## src/rtl/mem_req_arbiter_if.sv

```systemverilog
`default_nettype none
// ============================================================================
//  Module      : mem_req_arbiter_if
//  Description : Cache-side and DDR-side handshake bundle for mem_req_arbiter.
//                slave  = arbiter view, master = cache/DDR environment view.
//  Revision    : 1.0 - initial release
// ============================================================================
interface mem_req_arbiter_if;
  // icache fill port
  logic         ic_req;
  logic [26:0]  ic_addr;
  logic         ic_ack;
  logic [255:0] ic_rdata;
  // dcache fill / writeback port
  logic         dc_req;
  logic         dc_we;
  logic [26:0]  dc_addr;
  logic [255:0] dc_wdata;
  logic         dc_ack;
  logic [255:0] dc_rdata;
  // DDR2 command channel
  logic         mem_cmd_valid;
  logic         mem_cmd_ready;
  logic         mem_cmd_rnw;
  logic [30:0]  mem_cmd_addr;
  // DDR2 write-data channel
  logic         mem_wdf_valid;
  logic         mem_wdf_ready;
  logic [127:0] mem_wdf_data;
  logic [15:0]  mem_wdf_mask;
  // DDR2 read-data channel (no backpressure)
  logic         mem_rdf_valid;
  logic [127:0] mem_rdf_data;

  modport slave (
    input  ic_req, ic_addr, dc_req, dc_we, dc_addr, dc_wdata,
           mem_cmd_ready, mem_wdf_ready, mem_rdf_valid, mem_rdf_data,
    output ic_ack, ic_rdata, dc_ack, dc_rdata,
           mem_cmd_valid, mem_cmd_rnw, mem_cmd_addr,
           mem_wdf_valid, mem_wdf_data, mem_wdf_mask
  );

  modport master (
    output ic_req, ic_addr, dc_req, dc_we, dc_addr, dc_wdata,
           mem_cmd_ready, mem_wdf_ready, mem_rdf_valid, mem_rdf_data,
    input  ic_ack, ic_rdata, dc_ack, dc_rdata,
           mem_cmd_valid, mem_cmd_rnw, mem_cmd_addr,
           mem_wdf_valid, mem_wdf_data, mem_wdf_mask
  );
endinterface
`default_nettype wire

```

## src/rtl/mem_req_arbiter.sv

```systemverilog
`default_nettype none
// ============================================================================
//  Module      : mem_req_arbiter
//  Description : Shares the DDR2 request path between icache fills and dcache
//                fills/writebacks. One transaction in flight; round-robin on
//                ties; stall-timeout and stray-beat error flags.
//  Revision    : 1.0 - initial release
// ============================================================================
module mem_req_arbiter #(
  parameter int TIMEOUT_CYCLES = 1024,
  parameter int CNT_W          = 11
) (
  input  wire              clk,
  input  wire              rst_n,
  mem_req_arbiter_if.slave bus,
  output logic             busy,
  output logic             err_timeout,
  output logic             err_stray
);

  typedef enum logic [2:0] {
    ST_IDLE   = 3'd0,
    ST_WR_B0  = 3'd1,
    ST_WR_B1  = 3'd2,
    ST_WR_CMD = 3'd3,
    ST_RD_CMD = 3'd4,
    ST_RD_B0  = 3'd5,
    ST_RD_B1  = 3'd6,
    ST_RESP   = 3'd7
  } state_t;

  localparam logic [CNT_W-1:0] c_STALL_HIT = CNT_W'(TIMEOUT_CYCLES - 1);
  localparam logic [CNT_W-1:0] c_STALL_MAX = '1;

  state_t       r_state;
  logic         r_gnt_dc;      // 1 = current transaction belongs to dcache
  logic         r_last_dc;     // 1 = last completed grant was dcache
  logic         r_rnw;
  logic [26:0]  r_addr;
  logic [127:0] r_wdata_hi;    // second write beat, parked until beat 0 goes
  logic [127:0] r_line_lo;     // first read beat, parked until beat 1 arrives
  logic         r_ic_ack;
  logic         r_dc_ack;
  logic [255:0] r_ic_rdata;
  logic [255:0] r_dc_rdata;
  logic         r_cmd_valid;
  logic         r_wdf_valid;
  logic [127:0] r_wdf_data;
  logic         r_busy;
  logic [CNT_W-1:0] r_stall;
  logic         r_err_timeout;
  logic         r_err_stray;

  logic w_cmd_fire;
  logic w_wdf_fire;
  logic w_in_rd_beat;
  logic w_pick_dc;
  logic w_any_req;
  logic w_advance;

  assign w_cmd_fire   = r_cmd_valid & bus.mem_cmd_ready;
  assign w_wdf_fire   = r_wdf_valid & bus.mem_wdf_ready;
  assign w_in_rd_beat = (r_state == ST_RD_B0) || (r_state == ST_RD_B1);
  assign w_any_req    = bus.ic_req | bus.dc_req;
  // dcache wins when alone, or on a tie when icache had the previous grant
  assign w_pick_dc    = bus.dc_req & (~bus.ic_req | ~r_last_dc);

  // Whether the current non-IDLE state leaves this cycle
  always_comb begin
    w_advance = 1'b0;
    case (r_state)
      ST_WR_B0, ST_WR_B1:   w_advance = w_wdf_fire;
      ST_WR_CMD, ST_RD_CMD: w_advance = w_cmd_fire;
      ST_RD_B0, ST_RD_B1:   w_advance = bus.mem_rdf_valid;
      ST_RESP:              w_advance = 1'b1;
      default:              w_advance = 1'b0;
    endcase
  end

  // Transaction FSM with registered handshake outputs and return data
  always_ff @(posedge clk or negedge rst_n) begin
    if (!rst_n) begin
      r_state     <= ST_IDLE;
      r_gnt_dc    <= 1'b0;
      r_last_dc   <= 1'b0;
      r_rnw       <= 1'b0;
      r_addr      <= '0;
      r_wdata_hi  <= '0;
      r_line_lo   <= '0;
      r_ic_ack    <= 1'b0;
      r_dc_ack    <= 1'b0;
      r_ic_rdata  <= '0;
      r_dc_rdata  <= '0;
      r_cmd_valid <= 1'b0;
      r_wdf_valid <= 1'b0;
      r_wdf_data  <= '0;
      r_busy      <= 1'b0;
    end else begin
      r_ic_ack <= 1'b0;
      r_dc_ack <= 1'b0;
      case (r_state)
        ST_IDLE: begin
          if (w_any_req) begin
            r_gnt_dc <= w_pick_dc;
            r_busy   <= 1'b1;
            if (w_pick_dc) begin
              r_addr     <= bus.dc_addr;
              r_rnw      <= ~bus.dc_we;
              r_wdf_data <= bus.dc_wdata[127:0];
              r_wdata_hi <= bus.dc_wdata[255:128];
            end else begin
              r_addr <= bus.ic_addr;
              r_rnw  <= 1'b1;
            end
            // write beats go first so the command never precedes its data
            if (w_pick_dc && bus.dc_we) begin
              r_wdf_valid <= 1'b1;
              r_state     <= ST_WR_B0;
            end else begin
              r_cmd_valid <= 1'b1;
              r_state     <= ST_RD_CMD;
            end
          end
        end
        ST_WR_B0: begin
          if (w_wdf_fire) begin
            r_wdf_data <= r_wdata_hi;
            r_state    <= ST_WR_B1;
          end
        end
        ST_WR_B1: begin
          if (w_wdf_fire) begin
            r_wdf_valid <= 1'b0;
            r_cmd_valid <= 1'b1;
            r_state     <= ST_WR_CMD;
          end
        end
        ST_WR_CMD: begin
          if (w_cmd_fire) begin
            r_cmd_valid <= 1'b0;
            r_dc_ack    <= r_gnt_dc;
            r_ic_ack    <= ~r_gnt_dc;
            r_state     <= ST_RESP;
          end
        end
        ST_RD_CMD: begin
          if (w_cmd_fire) begin
            r_cmd_valid <= 1'b0;
            r_state     <= ST_RD_B0;
          end
        end
        ST_RD_B0: begin
          if (bus.mem_rdf_valid) begin
            r_line_lo <= bus.mem_rdf_data;
            r_state   <= ST_RD_B1;
          end
        end
        ST_RD_B1: begin
          if (bus.mem_rdf_valid) begin
            if (r_gnt_dc) begin
              r_dc_rdata <= {bus.mem_rdf_data, r_line_lo};
              r_dc_ack   <= 1'b1;
            end else begin
              r_ic_rdata <= {bus.mem_rdf_data, r_line_lo};
              r_ic_ack   <= 1'b1;
            end
            r_state <= ST_RESP;
          end
        end
        ST_RESP: begin
          r_last_dc <= r_gnt_dc;
          r_busy    <= 1'b0;
          r_state   <= ST_IDLE;
        end
        default: begin
          r_cmd_valid <= 1'b0;
          r_wdf_valid <= 1'b0;
          r_busy      <= 1'b0;
          r_state     <= ST_IDLE;
        end
      endcase
    end
  end

  // Stall counter: counts cycles spent waiting in one state; sticky timeout
  always_ff @(posedge clk or negedge rst_n) begin
    if (!rst_n) begin
      r_stall       <= '0;
      r_err_timeout <= 1'b0;
    end else if ((r_state == ST_IDLE) || w_advance) begin
      r_stall <= '0;
    end else begin
      if (r_stall != c_STALL_MAX) begin
        r_stall <= r_stall + CNT_W'(1);
      end
      if (r_stall == c_STALL_HIT) begin
        r_err_timeout <= 1'b1;
      end
    end
  end

  // Sticky flag for read beats that arrive when no read beat is expected
  always_ff @(posedge clk or negedge rst_n) begin
    if (!rst_n) begin
      r_err_stray <= 1'b0;
    end else if (bus.mem_rdf_valid && !w_in_rd_beat) begin
      r_err_stray <= 1'b1;
    end
  end

  assign bus.ic_ack        = r_ic_ack;
  assign bus.ic_rdata      = r_ic_rdata;
  assign bus.dc_ack        = r_dc_ack;
  assign bus.dc_rdata      = r_dc_rdata;
  assign bus.mem_cmd_valid = r_cmd_valid;
  assign bus.mem_cmd_rnw   = r_rnw;
  assign bus.mem_cmd_addr  = {2'b00, r_addr, 2'b00};
  assign bus.mem_wdf_valid = r_wdf_valid;
  assign bus.mem_wdf_data  = r_wdf_data;
  assign bus.mem_wdf_mask  = 16'h0000;
  assign busy              = r_busy;
  assign err_timeout       = r_err_timeout;
  assign err_stray         = r_err_stray;

endmodule
`default_nettype wire
```

## src/flat_wrapper.sv

```systemverilog
// flat-port wrapper written by rule: the top's interface ports become plain ports
module mem_req_arbiter_flat 
#(
  parameter int TIMEOUT_CYCLES = 1024,
  parameter int CNT_W          = 11
)
  (clk, rst_n, busy, err_timeout, err_stray, bus_ic_req, bus_ic_addr, bus_dc_req, bus_dc_we, bus_dc_addr, bus_dc_wdata, bus_mem_cmd_ready, bus_mem_wdf_ready, bus_mem_rdf_valid, bus_mem_rdf_data, bus_ic_ack, bus_ic_rdata, bus_dc_ack, bus_dc_rdata, bus_mem_cmd_valid, bus_mem_cmd_rnw, bus_mem_cmd_addr, bus_mem_wdf_valid, bus_mem_wdf_data, bus_mem_wdf_mask);
  mem_req_arbiter_if bus_i ();
  input  wire clk;
  input  wire rst_n;
  output logic busy;
  output logic err_timeout;
  output logic err_stray;
  input wire logic [$bits(bus_i.ic_req)-1:0] bus_ic_req;
  input wire logic [$bits(bus_i.ic_addr)-1:0] bus_ic_addr;
  input wire logic [$bits(bus_i.dc_req)-1:0] bus_dc_req;
  input wire logic [$bits(bus_i.dc_we)-1:0] bus_dc_we;
  input wire logic [$bits(bus_i.dc_addr)-1:0] bus_dc_addr;
  input wire logic [$bits(bus_i.dc_wdata)-1:0] bus_dc_wdata;
  input wire logic [$bits(bus_i.mem_cmd_ready)-1:0] bus_mem_cmd_ready;
  input wire logic [$bits(bus_i.mem_wdf_ready)-1:0] bus_mem_wdf_ready;
  input wire logic [$bits(bus_i.mem_rdf_valid)-1:0] bus_mem_rdf_valid;
  input wire logic [$bits(bus_i.mem_rdf_data)-1:0] bus_mem_rdf_data;
  output wire logic [$bits(bus_i.ic_ack)-1:0] bus_ic_ack;
  output wire logic [$bits(bus_i.ic_rdata)-1:0] bus_ic_rdata;
  output wire logic [$bits(bus_i.dc_ack)-1:0] bus_dc_ack;
  output wire logic [$bits(bus_i.dc_rdata)-1:0] bus_dc_rdata;
  output wire logic [$bits(bus_i.mem_cmd_valid)-1:0] bus_mem_cmd_valid;
  output wire logic [$bits(bus_i.mem_cmd_rnw)-1:0] bus_mem_cmd_rnw;
  output wire logic [$bits(bus_i.mem_cmd_addr)-1:0] bus_mem_cmd_addr;
  output wire logic [$bits(bus_i.mem_wdf_valid)-1:0] bus_mem_wdf_valid;
  output wire logic [$bits(bus_i.mem_wdf_data)-1:0] bus_mem_wdf_data;
  output wire logic [$bits(bus_i.mem_wdf_mask)-1:0] bus_mem_wdf_mask;
  assign bus_i.ic_req = bus_ic_req;
  assign bus_i.ic_addr = bus_ic_addr;
  assign bus_i.dc_req = bus_dc_req;
  assign bus_i.dc_we = bus_dc_we;
  assign bus_i.dc_addr = bus_dc_addr;
  assign bus_i.dc_wdata = bus_dc_wdata;
  assign bus_i.mem_cmd_ready = bus_mem_cmd_ready;
  assign bus_i.mem_wdf_ready = bus_mem_wdf_ready;
  assign bus_i.mem_rdf_valid = bus_mem_rdf_valid;
  assign bus_i.mem_rdf_data = bus_mem_rdf_data;
  assign bus_ic_ack = bus_i.ic_ack;
  assign bus_ic_rdata = bus_i.ic_rdata;
  assign bus_dc_ack = bus_i.dc_ack;
  assign bus_dc_rdata = bus_i.dc_rdata;
  assign bus_mem_cmd_valid = bus_i.mem_cmd_valid;
  assign bus_mem_cmd_rnw = bus_i.mem_cmd_rnw;
  assign bus_mem_cmd_addr = bus_i.mem_cmd_addr;
  assign bus_mem_wdf_valid = bus_i.mem_wdf_valid;
  assign bus_mem_wdf_data = bus_i.mem_wdf_data;
  assign bus_mem_wdf_mask = bus_i.mem_wdf_mask;
  mem_req_arbiter #(.TIMEOUT_CYCLES(TIMEOUT_CYCLES), .CNT_W(CNT_W)) u_core (.clk(clk), .rst_n(rst_n), .bus(bus_i), .busy(busy), .err_timeout(err_timeout), .err_stray(err_stray));
endmodule
```

## config.mk

```make
export PLATFORM = asap7
export DESIGN_NAME = mem_req_arbiter_flat
export DESIGN_NICKNAME = d
export VERILOG_FILES = /design/src/rtl/mem_req_arbiter_if.sv /design/src/rtl/mem_req_arbiter.sv /design/src/flat_wrapper.sv
export SDC_FILE = /design/constraint.sdc
export NUM_CORES = 1
export LEC_CHECK = 0
export BUFFER_PORTS_ARGS = -buffer_cell BUFx2_ASAP7_75t_R
export CORE_AREA = 1 1 38.1 38.3
export CORNER = BC
export CTS_CLUSTER_DIAMETER = 30
export DETAILED_ROUTE_END_ITERATION = 6
export DIE_AREA = 0 0 39.1 39.3
export HOLD_SLACK_MARGIN = 3.0
export PLACE_DENSITY = 0.72
export SYNTH_ARGS = -nofsm -noshare
export SYNTH_HDL_FRONTEND = slang
export SYNTH_SLANG_ARGS = --single-unit
```

## constraint.sdc

```tcl
# times in ps, capacitances in fF
create_clock -name clk -period 200 [get_ports clk]
set_input_delay 20 -clock clk [delete_from_list [all_inputs] [get_ports clk]]
set_output_delay 20 -clock clk [all_outputs]
set_load 10 [all_outputs]
```

# After elaboration in Yosys (flattened, before gate mapping)
# Index checks and enable logic that the tools add are counted.
# word_totals
register_bits	947
output_inout_bits	695
wordCells	111
# classes
add_sub_neg	1
n_eq_ne	20
muxes	37
bitwise_logic	10
reduce_logical	25
# ops
op	n
two-way mux 128 bit	3
case mux 128 bit (2 select lines)	1
two-way mux 27 bit	1
two-way mux 3 bit	8
case mux 3 bit (8 select lines)	1
two-way mux 11 bit	2
!= test 2 x 1 -> 1 bit, second input constant	8
two-way mux 1 bit	15
equality test 3 bit, second input constant	4
adder 11 x 1 -> 11 bit, second input constant	1
equality test 11 x 10 -> 1 bit, second input constant	1
!= test 11 bit, second input constant	1
AND reduction 3 bit	3
case mux 1 bit (2 select lines)	4
AND reduction 2 bit	4
AND reduction 4 bit	2
nonzero test 2 bit	4
AND reduction 7 bit	1
equality test 3 x 2 -> 1 bit, second input constant	2
!= test 2 bit, second input constant	3
OR reduction 2 bit	3
NOT 1 bit	5
AND reduction 5 bit	1
case mux 1 bit (4 select lines)	1
9 further kinds	14

# Depth between registers and ports, before layout
# Gate-level depths: netlist of the first run.
# depth
ltp_word	7
mapped_depth	8
ltp_nobuf	5

# Worst setup path after synthesis of the first run
# OpenSTA, ideal clock, no wires.
# synth_path
path_kind	reg-to-reg
startpoint	register u_core.r_state[0]
endpoint	register u_core.r_wdf_data[22], in the netlist u_core.bus.mem_wdf_data[22]
setup_time_ps	15.2
t_arrival_ps	203.7
t_required_ps	184.8
slack_ps	-18.9
path_stages_with_launch	9
path_buffers	3
path_cell_list	DFFASRHQNx1 AND3x2 OA211x2 BUFx3 AO21x1 BUFx3 BUFx3 OA211x2 AOI21x1
# synth_via
elab_chain_cells	3
word_cells_on_any_way	8
cone_classes	eq/ne (4); mux (1); reduce/logical (3)
# synth_rtl
element	line_no	rtl
from (decl)	mem_req_arbiter.sv:35	state_t r_state;
from (signal assigned)	mem_req_arbiter.sv:83	r_state <= ST_IDLE;
from (signal assigned)	mem_req_arbiter.sv:118	r_state <= ST_WR_B0;
from (signal assigned)	mem_req_arbiter.sv:121	r_state <= ST_RD_CMD;
equality test 3 x 1 -> 1 bit or zero test 3 bit (tied branches)	mem_req_arbiter.sv:101	case (r_state)
!= test 2 x 1 -> 1 bit (no line) or nonzero test 2 bit (tied branches)	-	
AND reduction 4 bit (no line)	-	
to (signal assigned)	mem_req_arbiter.sv:109	r_wdf_data <= bus.dc_wdata[127:0];
to (signal assigned)	mem_req_arbiter.sv:127	r_wdf_data <= r_wdata_hi;
to (decl)	mem_req_arbiter.sv:48	logic [127:0] r_wdf_data;
# Several ways; a longest one is shown, not always the timed one.
# A chain may end at the register's enable or synchronous reset.

# Worst setup path in the final report of the first run
# layout_path
startpoint	register u_core.r_state[2]
endpoint	register u_core.r_wdata_hi[30]
# layout_via
elab_chain_cells	2
# layout_rtl
element	line_no	rtl
zero test 3 bit	mem_req_arbiter.sv:101	
AND reduction 3 bit (no line)	-	
to (signal assigned)	mem_req_arbiter.sv:110	r_wdata_hi <= bus.dc_wdata[255:128];
to (decl)	mem_req_arbiter.sv:40	logic [127:0] r_wdata_hi;
# No other way between the ends.

==> results.json, run 1 <==
{
  "finalCritPeriodShare": 1.19,
  "tightest_slew_ps": 154,
  "dr.first_iter.drc_count": 1682,
  "cp_data_arrival_time_ps": 304,
  "pwr-share-seq": 0.332,
  "syn_area_um2": 608,
  "initial_core_util": 0.444,
  "root_buffer": "BUFx8",
  "critPathMaxFanout": 30,
  "drtPass1Iterations": 7,
  "hold_path_class": "in -> reg",
  "vdd_ir_drop_max_mv": 31.2,
  "path_clk_slew_ps": 17,
  "max_freq_mhz": 4210,
  "remaining_drc_errors": 0,
  "seq_area_frac_synth": 0.590,
  "viasPerCell": 6.92,
  "yosys_warnings": 1,
  "syn_inst": 4019,
  "p_leak_nw": 490,
  "yosys_register_bits": 947,
  "fin_total_pwr_mw": 43.5,
  "route.m3.wl_um": 11700,
  "grt_use_total": 0.151,
  "synth_largest_area_cell": "DFFASRHQNx1",
  "htreeDepth": 2,
  "diodes": 0,
  "rows": 137,
  "rsz0062_at_grt": "yes",
  "fin_crit_ps": 238,
  "yosysTopAreaCellShare": 0.590,
  "fp.coreArea_um2": 1370,
  "final_cell_mix": "3,141 x BUFx2, 947 x DFFASRHQNx1, 947 x TIEHIx1, 681 x INVx1, 521 x AO21x1",
  "dpl_worst_slack_ps": -40.1,
  "cts_tree": "done",
  "grt_pass1_vias": 48700,
  "wl_m2_um": 5760,
  "violations": "setup timing",
  "vias": 59600,
  "drive_gt1_frac": 0.523,
  "die_width_um": 39.1,
  "worstSetupEndpointType": "flip-flop",
  "comb_power_share": 0.542,
  "async_flop_share": 1.00,
  "wirelength_um": 23500,
  "route.m4.wl_um": 3810,
  "synth_top_flop_cell": "DFFASRHQNx1",
  "reg2reg_from": "u_core.r_state[2]",
  "nets": 8672,
  "p_int_mw": 23.0,
  "grt_pass1_wl_um": 28900,
  "cts_buffers": 50,
  "slew_violations": 0,
  "crit_required_ps": 266,
  "p_sw_mw": 20.5,
  "grt_start_max_net_pins": 83,
  "critPathLaunch": "u_core.r_state[2]",
  "postRouteAntennaNets": 0,
  "finalHoldViolCount": 0,
  "ys_types": 31,
  "worstSetupPathType": "reg -> reg",
  "ios": 1141,
  "fill_cells": 5238,
  "cts.sinks": 947,
  "fin_ws_ps": -37.7,
  "cap_violations": 0,
  "maxSlewHeadroom": 0.520,
  "finalSetupViolCount": 930,
  "cp-start-kind": "flip-flop",
  "place.port_buffers": 1120,
  "die_h_um": 39.3,
  "seq_area_um2": 359,
  "swShare": 0.471,
  "power_frac_clock": 0.126,
  "synthTopCellsByArea": "DFFASRHQNx1 59%, AO21x1 7.5%, NAND2x1 5.7%, OA21x2 5.0%, INVx1 4.9%",
  "post_drt_wl_per_cell_um": 2.73,
  "final_common_cell": "BUFx2",
  "multi_input_area_um2": 201,
  "grt_overflow": 0,
  "pwr_density_cell_nw_per_um2": 46600,
  "die-area_um2": 1540,
  "clock_latency_ps": 88,
  "status": "finished, violations left",
  "cts_buffer_depth": 3,
  "skew_ps": 13.1,
  "hp-start": "bus_mem_rdf_data[6]",
  "hpwl_um": 14000,
  "syn_avg_cell_area_um2": 0.151,
  "gp_congestion": 0.605,
  "area_growth_pct": 53.7
}
## timing repair
item                                    4_1_cts  5_1_grt
hold buffers                               1314      700
cloned                                       11       14
gates resized for setup                      66       87
endpoints found under the hold margin      1346      275
endpoints found under the setup margin      903      972
pin swaps                                    13       10
setup buffers                                18       26
## path summary, 6_finish.rpt
path | cells past startpoint | slack [ps] | end
max reg2reg | 8 | -38 | u_core.r_wdata_hi[30]
min | 6 | 7 | u_core.r_line_lo[6]
max in group asynchronous | 8 | 42 | u_core.bus.ic_rdata[152]
min in group asynchronous | 6 | 12 | u_core.r_wdata_hi[65]
max | 8 | -38 | u_core.r_wdata_hi[30]
min reg2reg | 1 | 39 | u_core.bus.mem_wdf_data[100]
## cell families after synthesis
kind of cell	Yosys count	share of synthesized area
xor gates and xnor gates	5	0.00132
other	2	0.000144
AOI/OAI and AO/OA	1092	0.178
and+or+nand+nor	1030	0.149
DFF	947	0.590
buffers and inverters	943	0.0816
## cells in the mapped netlist (2+ instances only)
cell type and instances:
AND2x2 317, AND3x1 2, AO21x1 522, AOI211x1 3, AOI21x1 131, BUFx2 233
BUFx3 17, BUFx4f 10, DFFASRHQNx1 947, INVx1 682, NAND2x1 397, NOR2x1 263
OA211x2 132, OA21x2 296, OAI21x1 4, OR2x2 7, OR3x1 35, OR4x1 2
OR5x1 3, XOR2x2 5
## registers in the layout, indices dropped and copies added (netlist names)
signal	count
u_core.bus.dc_ack	1
u_core.bus.dc_rdata	256
u_core.bus.ic_ack	1
u_core.bus.ic_rdata	256
u_core.bus.mem_cmd_rnw	1
u_core.bus.mem_cmd_valid	1
u_core.bus.mem_wdf_data	128
u_core.bus.mem_wdf_valid	1
u_core.busy	1
u_core.err_stray	1
u_core.err_timeout	1
u_core.r_addr	27
u_core.r_gnt_dc	1
u_core.r_last_dc	1
u_core.r_line_lo	128
u_core.r_stall	11
u_core.r_state	3
u_core.r_wdata_hi	128
## final cells by class
type,instances,area share
Inverter,682,0.0319
Clock buffer,71,0.0200
Clock inverter,22,0.00420
Tie cell,967,0.0452
Tap cell,343,0.0107
Sequential cell,947,0.384
Multi-Input combinational cell,2128,0.215
Timing Repair Buffer,3450,0.289
## per-layer routing
layer / track usage / share of wire / vias to the layer above
M1: - / - / 19900
M7: 0.000507 / 0.0024 / -
M6: 0.000400 / 0.00077 / 32
M5: 0.0601 / 0.091 / 38
M3: 0.314 / 0.50 / 7102
M2: 0.316 / 0.25 / 31000
M4: 0.0552 / 0.16 / 1533
## worst max-delay path, stage by stage, from the launching register on
cell and delay, ps:
DFFASRHQNx1 53, AND3x2 20, OA211x2 31, BUFx6f 16, BUFx6f 14, BUFx6f 18
BUFx6f 25, NOR2x1 15, AO21x1 16
## power by group through the flow
stage          clock [mW]  combinational (mW)  sequential (mW)
2_1_floorplan           0                16.8             14.2
3_3_place_gp            0                21.6             14.4
3_5_place_dp            0                21.8             14.5
4_1_cts              5.43                22.6             14.3
5_1_grt              5.62                24.1             14.6
6_report             5.47                23.6             14.5
## metrics by stage
| stage | hold WS (ps) | std cells | util | area, µm² | TNS, ps |
|---|---|---|---|---|---|
| final | 6.99 | 8610 | 0.682 | 935 | -16668 |
| after global routing | 3.97 | 8610 | 0.682 | 935 | -23238 |
| after CTS | -38.1 | 7870 | 0.639 | 875 | -10853 |
| after detailed placement | 35.1 | 6434 | 0.548 | 751 | -11328 |
| after global placement | 34.8 | 6434 | 0.548 | 751 | -9475 |
| after floorplan | 3.10 | 4984 | - | 651 | -1723 |
Power figures use the tool's default switching activity.
==> run 2: changes to the inputs <==
ABC_AREA = 1   (was unset)
CORE_AREA = 1 1 37.8 38   (was 1 1 38.1 38.3)
DIE_AREA = 0 0 38.8 39   (was 0 0 39.1 39.3)
PLACE_DENSITY = 0.75   (was 0.72)
==> run 2 against run 1 <==
  * The flow still finishes with violations (setup timing)
  * Final area is 5.5% higher
  * Cell count is 4.4% higher
  * Utilization is 4.8 points higher
  * Count of clock-buffer cells in the layout is 2 higher
  * Routed wire length is 15% higher
  * Power is 7.3% higher
  * First-iteration DRC count is 4.0% higher
  * Critical endpoint is now u_core.bus.dc_rdata[63]
  * Highest routed layer unchanged
==> results.json, run 2 <==
{
  "fp.coreArea_um2": 1350,
  "clock_latency_ps": 84,
  "worstSetupPathType": "reg -> reg",
  "status": "finished, violations left",
  "p_leak_nw": 521,
  "wl_m2_um": 6080,
  "vdd_ir_drop_max_mv": 27.6,
  "drtPass1Iterations": 5,
  "slew_violations": 0,
  "synth_top_flop_cell": "DFFASRHQNx1",
  "drive_gt1_frac": 0.477,
  "cts.sinks": 947,
  "critPathLaunch": "u_core.r_state[1]",
  "highest_layer": "M7",
  "tightest_slew_ps": 170,
  "root_buffer": "BUFx8",
  "finalSetupViolCount": 918,
  "fin_total_pwr_mw": 46.7,
  "holdPathEnd": "u_core.bus.mem_wdf_data[10]",
  "violations": "setup timing",
  "grt_pass1_vias": 50800,
  "yosysTopAreaCellShare": 0.566,
  "yosys-top-cells-count": "947 x DFFASRHQNx1, 823 x INVx1, 662 x NOR2x1",
  "maxSlewHeadroom": 0.470,
  "fin_ws_ps": -37.5,
  "cts_buffers": 49,
  "finalCritPeriodShare": 1.19,
  "r2r_setup_slack_ps": -37,
  "route.m3.wl_um": 13100,
  "syn_inst": 4291,
  "place.port_buffers": 1120,
  "synthTopCellsByArea": "DFFASRHQNx1 57%, NOR2x1 9.1%, AO21x1 8.9%, INVx1 5.7%, AOI21x1 5.0%",
  "final_common_cell": "BUFx2",
  "diodes": 0,
  "ys_types": 28,
  "postRouteAntennaNets": 0,
  "critPathMaxFanout": 44,
  "reg2reg_from": "u_core.r_state[1]",
  "initial_core_util": 0.470,
  "viasPerCell": 7.19,
  "grt_use_total": 0.162,
  "hold_path_class": "in -> reg",
  "hpwl_um": 14400,
  "syn_area_um2": 634,
  "remaining_drc_errors": 0,
  "gp_congestion": 0.633,
  "max_freq_mhz": 4210,
  "skew_ps": 11.4,
  "yosys_warnings": 1,
  "seq_area_frac_synth": 0.566,
  "finalSetupTns_ps": -14493,
  "grt_start_max_net_pins": 69,
  "route.m4.wl_um": 5160,
  "worstReg2RegEnd": "u_core.bus.dc_rdata[63]",
  "worst_hold_path.num_cells": 7,
  "cts_buffer_depth": 3,
  "pwr_density_cell_nw_per_um2": 47300,
  "fin_crit_ps": 237,
  "nets": 9055,
  "hp-start": "bus_dc_wdata[10]",
  "worstSetupEndpointType": "flip-flop",
  "cp-start-kind": "flip-flop",
  "final_cell_mix": "3,178 x BUFx2, 947 x DFFASRHQNx1, 947 x TIEHIx1, 821 x INVx1, 647 x AO21x1",
  "async_flop_share": 1.00,
  "instances_no_fill": 8987,
  "area_growth_pct": 55.5,
  "post_drt_wl_per_cell_um": 3.01,
  "dp.cells": 6717,
  "htreeDepth": 2,
  "syn_avg_cell_area_um2": 0.148,
  "worstPathCellList": "BUFx3, NOR2x2, NAND2x2, NOR2x2, NAND2x2, BUFx6f, BUFx12f, NOR2x1, AO21x1",
  "wirelength_um": 27100,
  "synth.most_common_cell": "DFFASRHQNx1",
  "die_width_um": 38.8,
  "slowest_stage": "DFFASRHQNx1",
  "crit_required_ps": 273,
  "path_clk_slew_ps": 26,
  "grt_pass1_wl_um": 30500,
  "rows": 136,
  "yosys_register_bits": 947,
  "rsz0062_at_grt": "yes",
  "reg2regPathDepth": 9,
  "die-area_um2": 1510,
  "cts_tree": "done",
  "dr.first_iter.drc_count": 1749,
  "cp_data_arrival_time_ps": 310,
  "vias": 64600,
  "cap_violations": 0,
  "grt_overflow": 0,
  "finalHoldViolCount": 0,
  "die_h_um": 39,
  "ios": 1141,
  "synth_largest_area_cell": "DFFASRHQNx1",
  "max_stage_delay_ps": 45
}
-- run 2: area by class of cell --
cell class | instances | area [µm²]
Tap cell | 341 | 9.94
Clock inverter | 15 | 2.87
Fill cell | 4237 | 364
Timing Repair Buffer | 3577 | 296
Multi-Input combinational cell | 2243 | 221
Clock buffer | 73 | 19.3
Inverter | 824 | 36.1
Sequential cell | 947 | 359
Tie cell | 967 | 42.3
-- run 2: worst max-delay path: cells and delay by family (launching register included) --
kind                   cells  cell delay, ps
AOI/OAI and AO/OA          1              21
and+or+nand+nor            5              76
DFF                        1              45
buffers and inverters      3              55
-- run 2: metal layers --
metal,global-route usage,vias up
M5,0.0613,86
M6,0.00347,70
M1,-,20800
M4,0.0798,1804
M3,0.325,8872
M7,0,-
M2,0.333,33000
-- run 2: stage by stage --
step | hold WS, ps | setup WS, ps | util | cell area (µm²)
2_1_floorplan | 3.10 | -1.89 | - | 678
3_3_place_gp | 24.7 | -16.0 | 0.573 | 773
3_5_place_dp | 25.4 | -18.3 | 0.573 | 773
4_1_cts | -36.2 | -18.4 | 0.672 | 907
5_1_grt | 0.242 | -39.8 | 0.731 | 986
6_report | 4.24 | -37.5 | 0.731 | 986
-- run 2: logic make-up after synthesis --
family                    share of synthesized area
buffers and inverters                         0.100
DFF                                           0.566
other                                      0.000138
xor gates and xnor gates                    0.00177
AOI/OAI and AO/OA                             0.197
and+or+nand+nor                               0.135
-- run 2: worst max path at each step --
| stage | to | slack (ps) | depth (start not counted) |
|---|---|---|---|
| 2_1_floorplan | u_core.r_line_lo[5] | -2 | 7 |
| 3_3_place_gp | u_core.bus.ic_rdata[132] | -16 | 7 |
| 3_5_place_dp | u_core.bus.ic_rdata[241] | -18 | 8 |
| 4_1_cts | u_core.bus.ic_rdata[79] | -18 | 9 |
| 5_1_grt | u_core.bus.dc_rdata[63] | -40 | 9 |
| 6_report | u_core.bus.dc_rdata[63] | -37 | 9 |
-- run 2: power by group --
group / switching (mW) / total (mW) / internal [mW]
Clock: 2.69 / 5.47 / 2.79
Sequential: 2.15 / 14.1 / 11.9
Combinational: 17.9 / 27.1 / 9.20
-- run 2: timing repair --
item | 4_1_cts | 5_1_grt
pin swaps | 10 | 54
endpoints found under the setup margin | 832 | 936
resized for setup | 133 | 344
hold endpoints to repair | 1294 | 260
cloned | 23 | 40
hold buffers | 1370 | 684
setup buffers | 14 | 53
==> run 3: changes to the inputs <==
MAX_ROUTING_LAYER = M5   (was unset)
==> run 3 against run 2 <==
  * The run still ends with setup timing unresolved
  * Non-clock buffer count is 33 higher
  * Worst hold slack better by 2.5 ps
  * Cell count is 0.34% higher
  * Critical path depth is 3 higher
  * Critical path type unchanged
  * Highest routed layer is now M5
==> results.json, run 3 (synthesis results as in run 2) <==
{
  "die_h_um": 39,
  "viasPerCell": 7.19,
  "rsz0062_at_grt": "yes",
  "fin_ws_ps": -37.4,
  "postRouteAntennaNets": 0,
  "p_leak_nw": 525,
  "drive_gt1_frac": 0.474,
  "htreeDepth": 2,
  "tightest_slew_ps": 154,
  "reg2reg_from": "u_core.r_state[1]",
  "cts_tree": "done",
  "reg2regPathDepth": 12,
  "finalHoldViolCount": 0,
  "violations": "setup timing",
  "critPathLaunch": "u_core.r_state[1]",
  "nets": 9089,
  "fin_crit_ps": 237,
  "fp.coreArea_um2": 1350,
  "final_cell_mix": "3,194 x BUFx2, 947 x DFFASRHQNx1, 947 x TIEHIx1, 821 x INVx1, 647 x AO21x1",
  "final_common_cell": "BUFx2",
  "post_drt_wl_per_cell_um": 3.02,
  "clock_latency_ps": 85,
  "die-area_um2": 1510,
  "path_clk_slew_ps": 22,
  "worstReg2RegEnd": "u_core.bus.mem_wdf_data[41]",
  "worstSetupPathType": "reg -> reg",
  "endpoint": "u_core.bus.mem_wdf_data[41]",
  "grt_pass1_wl_um": 31300,
  "grt_start_max_net_pins": 103,
  "initial_core_util": 0.470,
  "root_buffer": "BUFx8",
  "cts_buffer_depth": 3,
  "vdd_ir_drop_max_mv": 23.9,
  "skew_ps": 12.5,
  "hpwl_um": 14400,
  "finalCritPeriodShare": 1.19,
  "cp_data_arrival_time_ps": 306,
  "worstSetupEndpointType": "flip-flop",
  "crit_required_ps": 269,
  "finalSetupViolCount": 943,
  "critPathMaxFanout": 7,
  "die_width_um": 38.8,
  "dr.first_iter.drc_count": 1787,
  "cts_buffers": 48,
  "hold_ws_ps": 6.76,
  "wirelength_um": 27200,
  "cts.sinks": 947,
  "grt_use_total": 0.216,
  "area_growth_pct": 55.7,
  "r2r_setup_slack_ps": -37,
  "cp-start-kind": "flip-flop",
  "hold_path_class": "in -> reg",
  "maxSlewHeadroom": 0.519,
  "pwr_density_cell_nw_per_um2": 47400,
  "grt_overflow": 0,
  "ios": 1141,
  "gp_congestion": 0.704,
  "dp.cells": 6715,
  "instances_no_fill": 9018,
  "remaining_drc_errors": 0,
  "slew_violations": 0,
  "grt_pass1_vias": 50700,
  "max_freq_mhz": 4210,
  "place.port_buffers": 1120,
  "status": "finished, violations left",
  "cap_violations": 0,
  "hp-start": "bus_dc_wdata[172]",
  "vias": 64900,
  "rows": 136,
  "diodes": 0,
  "drtPass1Iterations": 7,
  "post-route-util": 0.732
}
[run 3: area by class of cell]
| class | count | area [µm²] |
|---|---|---|
| clock buffers | 65 | 17.7 |
| tie cells | 967 | 42.3 |
| repair buffers | 3610 | 302 |
| clock inverters | 19 | 2.86 |
| fillers | 4280 | 362 |
| flip-flops and latches | 947 | 359 |
| well taps | 341 | 9.94 |
| inverters | 824 | 36.1 |
| multi-input cells | 2245 | 218 |
[run 3: report_power, final]
part           internal [mW]  switching [mW]
registers               11.9            2.20
clock network           2.60            2.70
logic                   9.45            18.0
[run 3: repair_timing]
item,CTS,global route
setup buffers,42,36
gates cloned,49,32
gates resized for setup,324,177
setup endpoints to repair,885,936
pin swaps,19,19
hold endpoints to repair,1152,260
hold buffers,1379,691
[run 3: per-stage QoR]
step	cell area, µm²	TNS, ps	power, mW	worst slack, ps
final	988	-17729	46.9	-37.4
after global routing	988	-21293	47.4	-37.4
after global placement	773	-4877	37.3	-16.3
after CTS	922	-9885	44.4	-19.5
after floorplan	678	-353	32.2	-1.89
after detailed placement	773	-6121	37.5	-18.5
[run 3: routing by layer]
metal / GRT usage / vias up / routed length [µm]
M6: - / 0 / 0
M1: - / 20800 / -
M5: 0.0477 / 0 / 2280
M7: - / - / 0
M3: 0.342 / 9115 / 13500
M4: 0.0739 / 1760 / 5190
M2: 0.355 / 33200 / 6270
[run 3: critical path, cell delays in order, from the launching register on]
cell	delay, ps
DFFASRHQNx1	44
BUFx3	18
BUFx6f	14
NAND3x2	8
NOR2x2	10
INVx2	9
NAND2x2	22
BUFx3	20
BUFx6f	15
BUFx6f	16
BUFx12f	13
AOI21x1	9
AOI21x1	13
[run 3: worst min path at each step]
stage | cells past startpoint | slack [ps] | end
final | 7 | 7 | u_core.r_wdata_hi[44]
after global placement | 1 | 26 | u_core.bus.mem_wdf_data[106]
after detailed placement | 1 | 24 | u_core.bus.mem_wdf_data[99]
after CTS | 5 | -38 | u_core.r_addr[22]
after floorplan | 0 | 3 | u_core.bus.dc_ack
after global routing | 6 | 3 | u_core.r_line_lo[106]
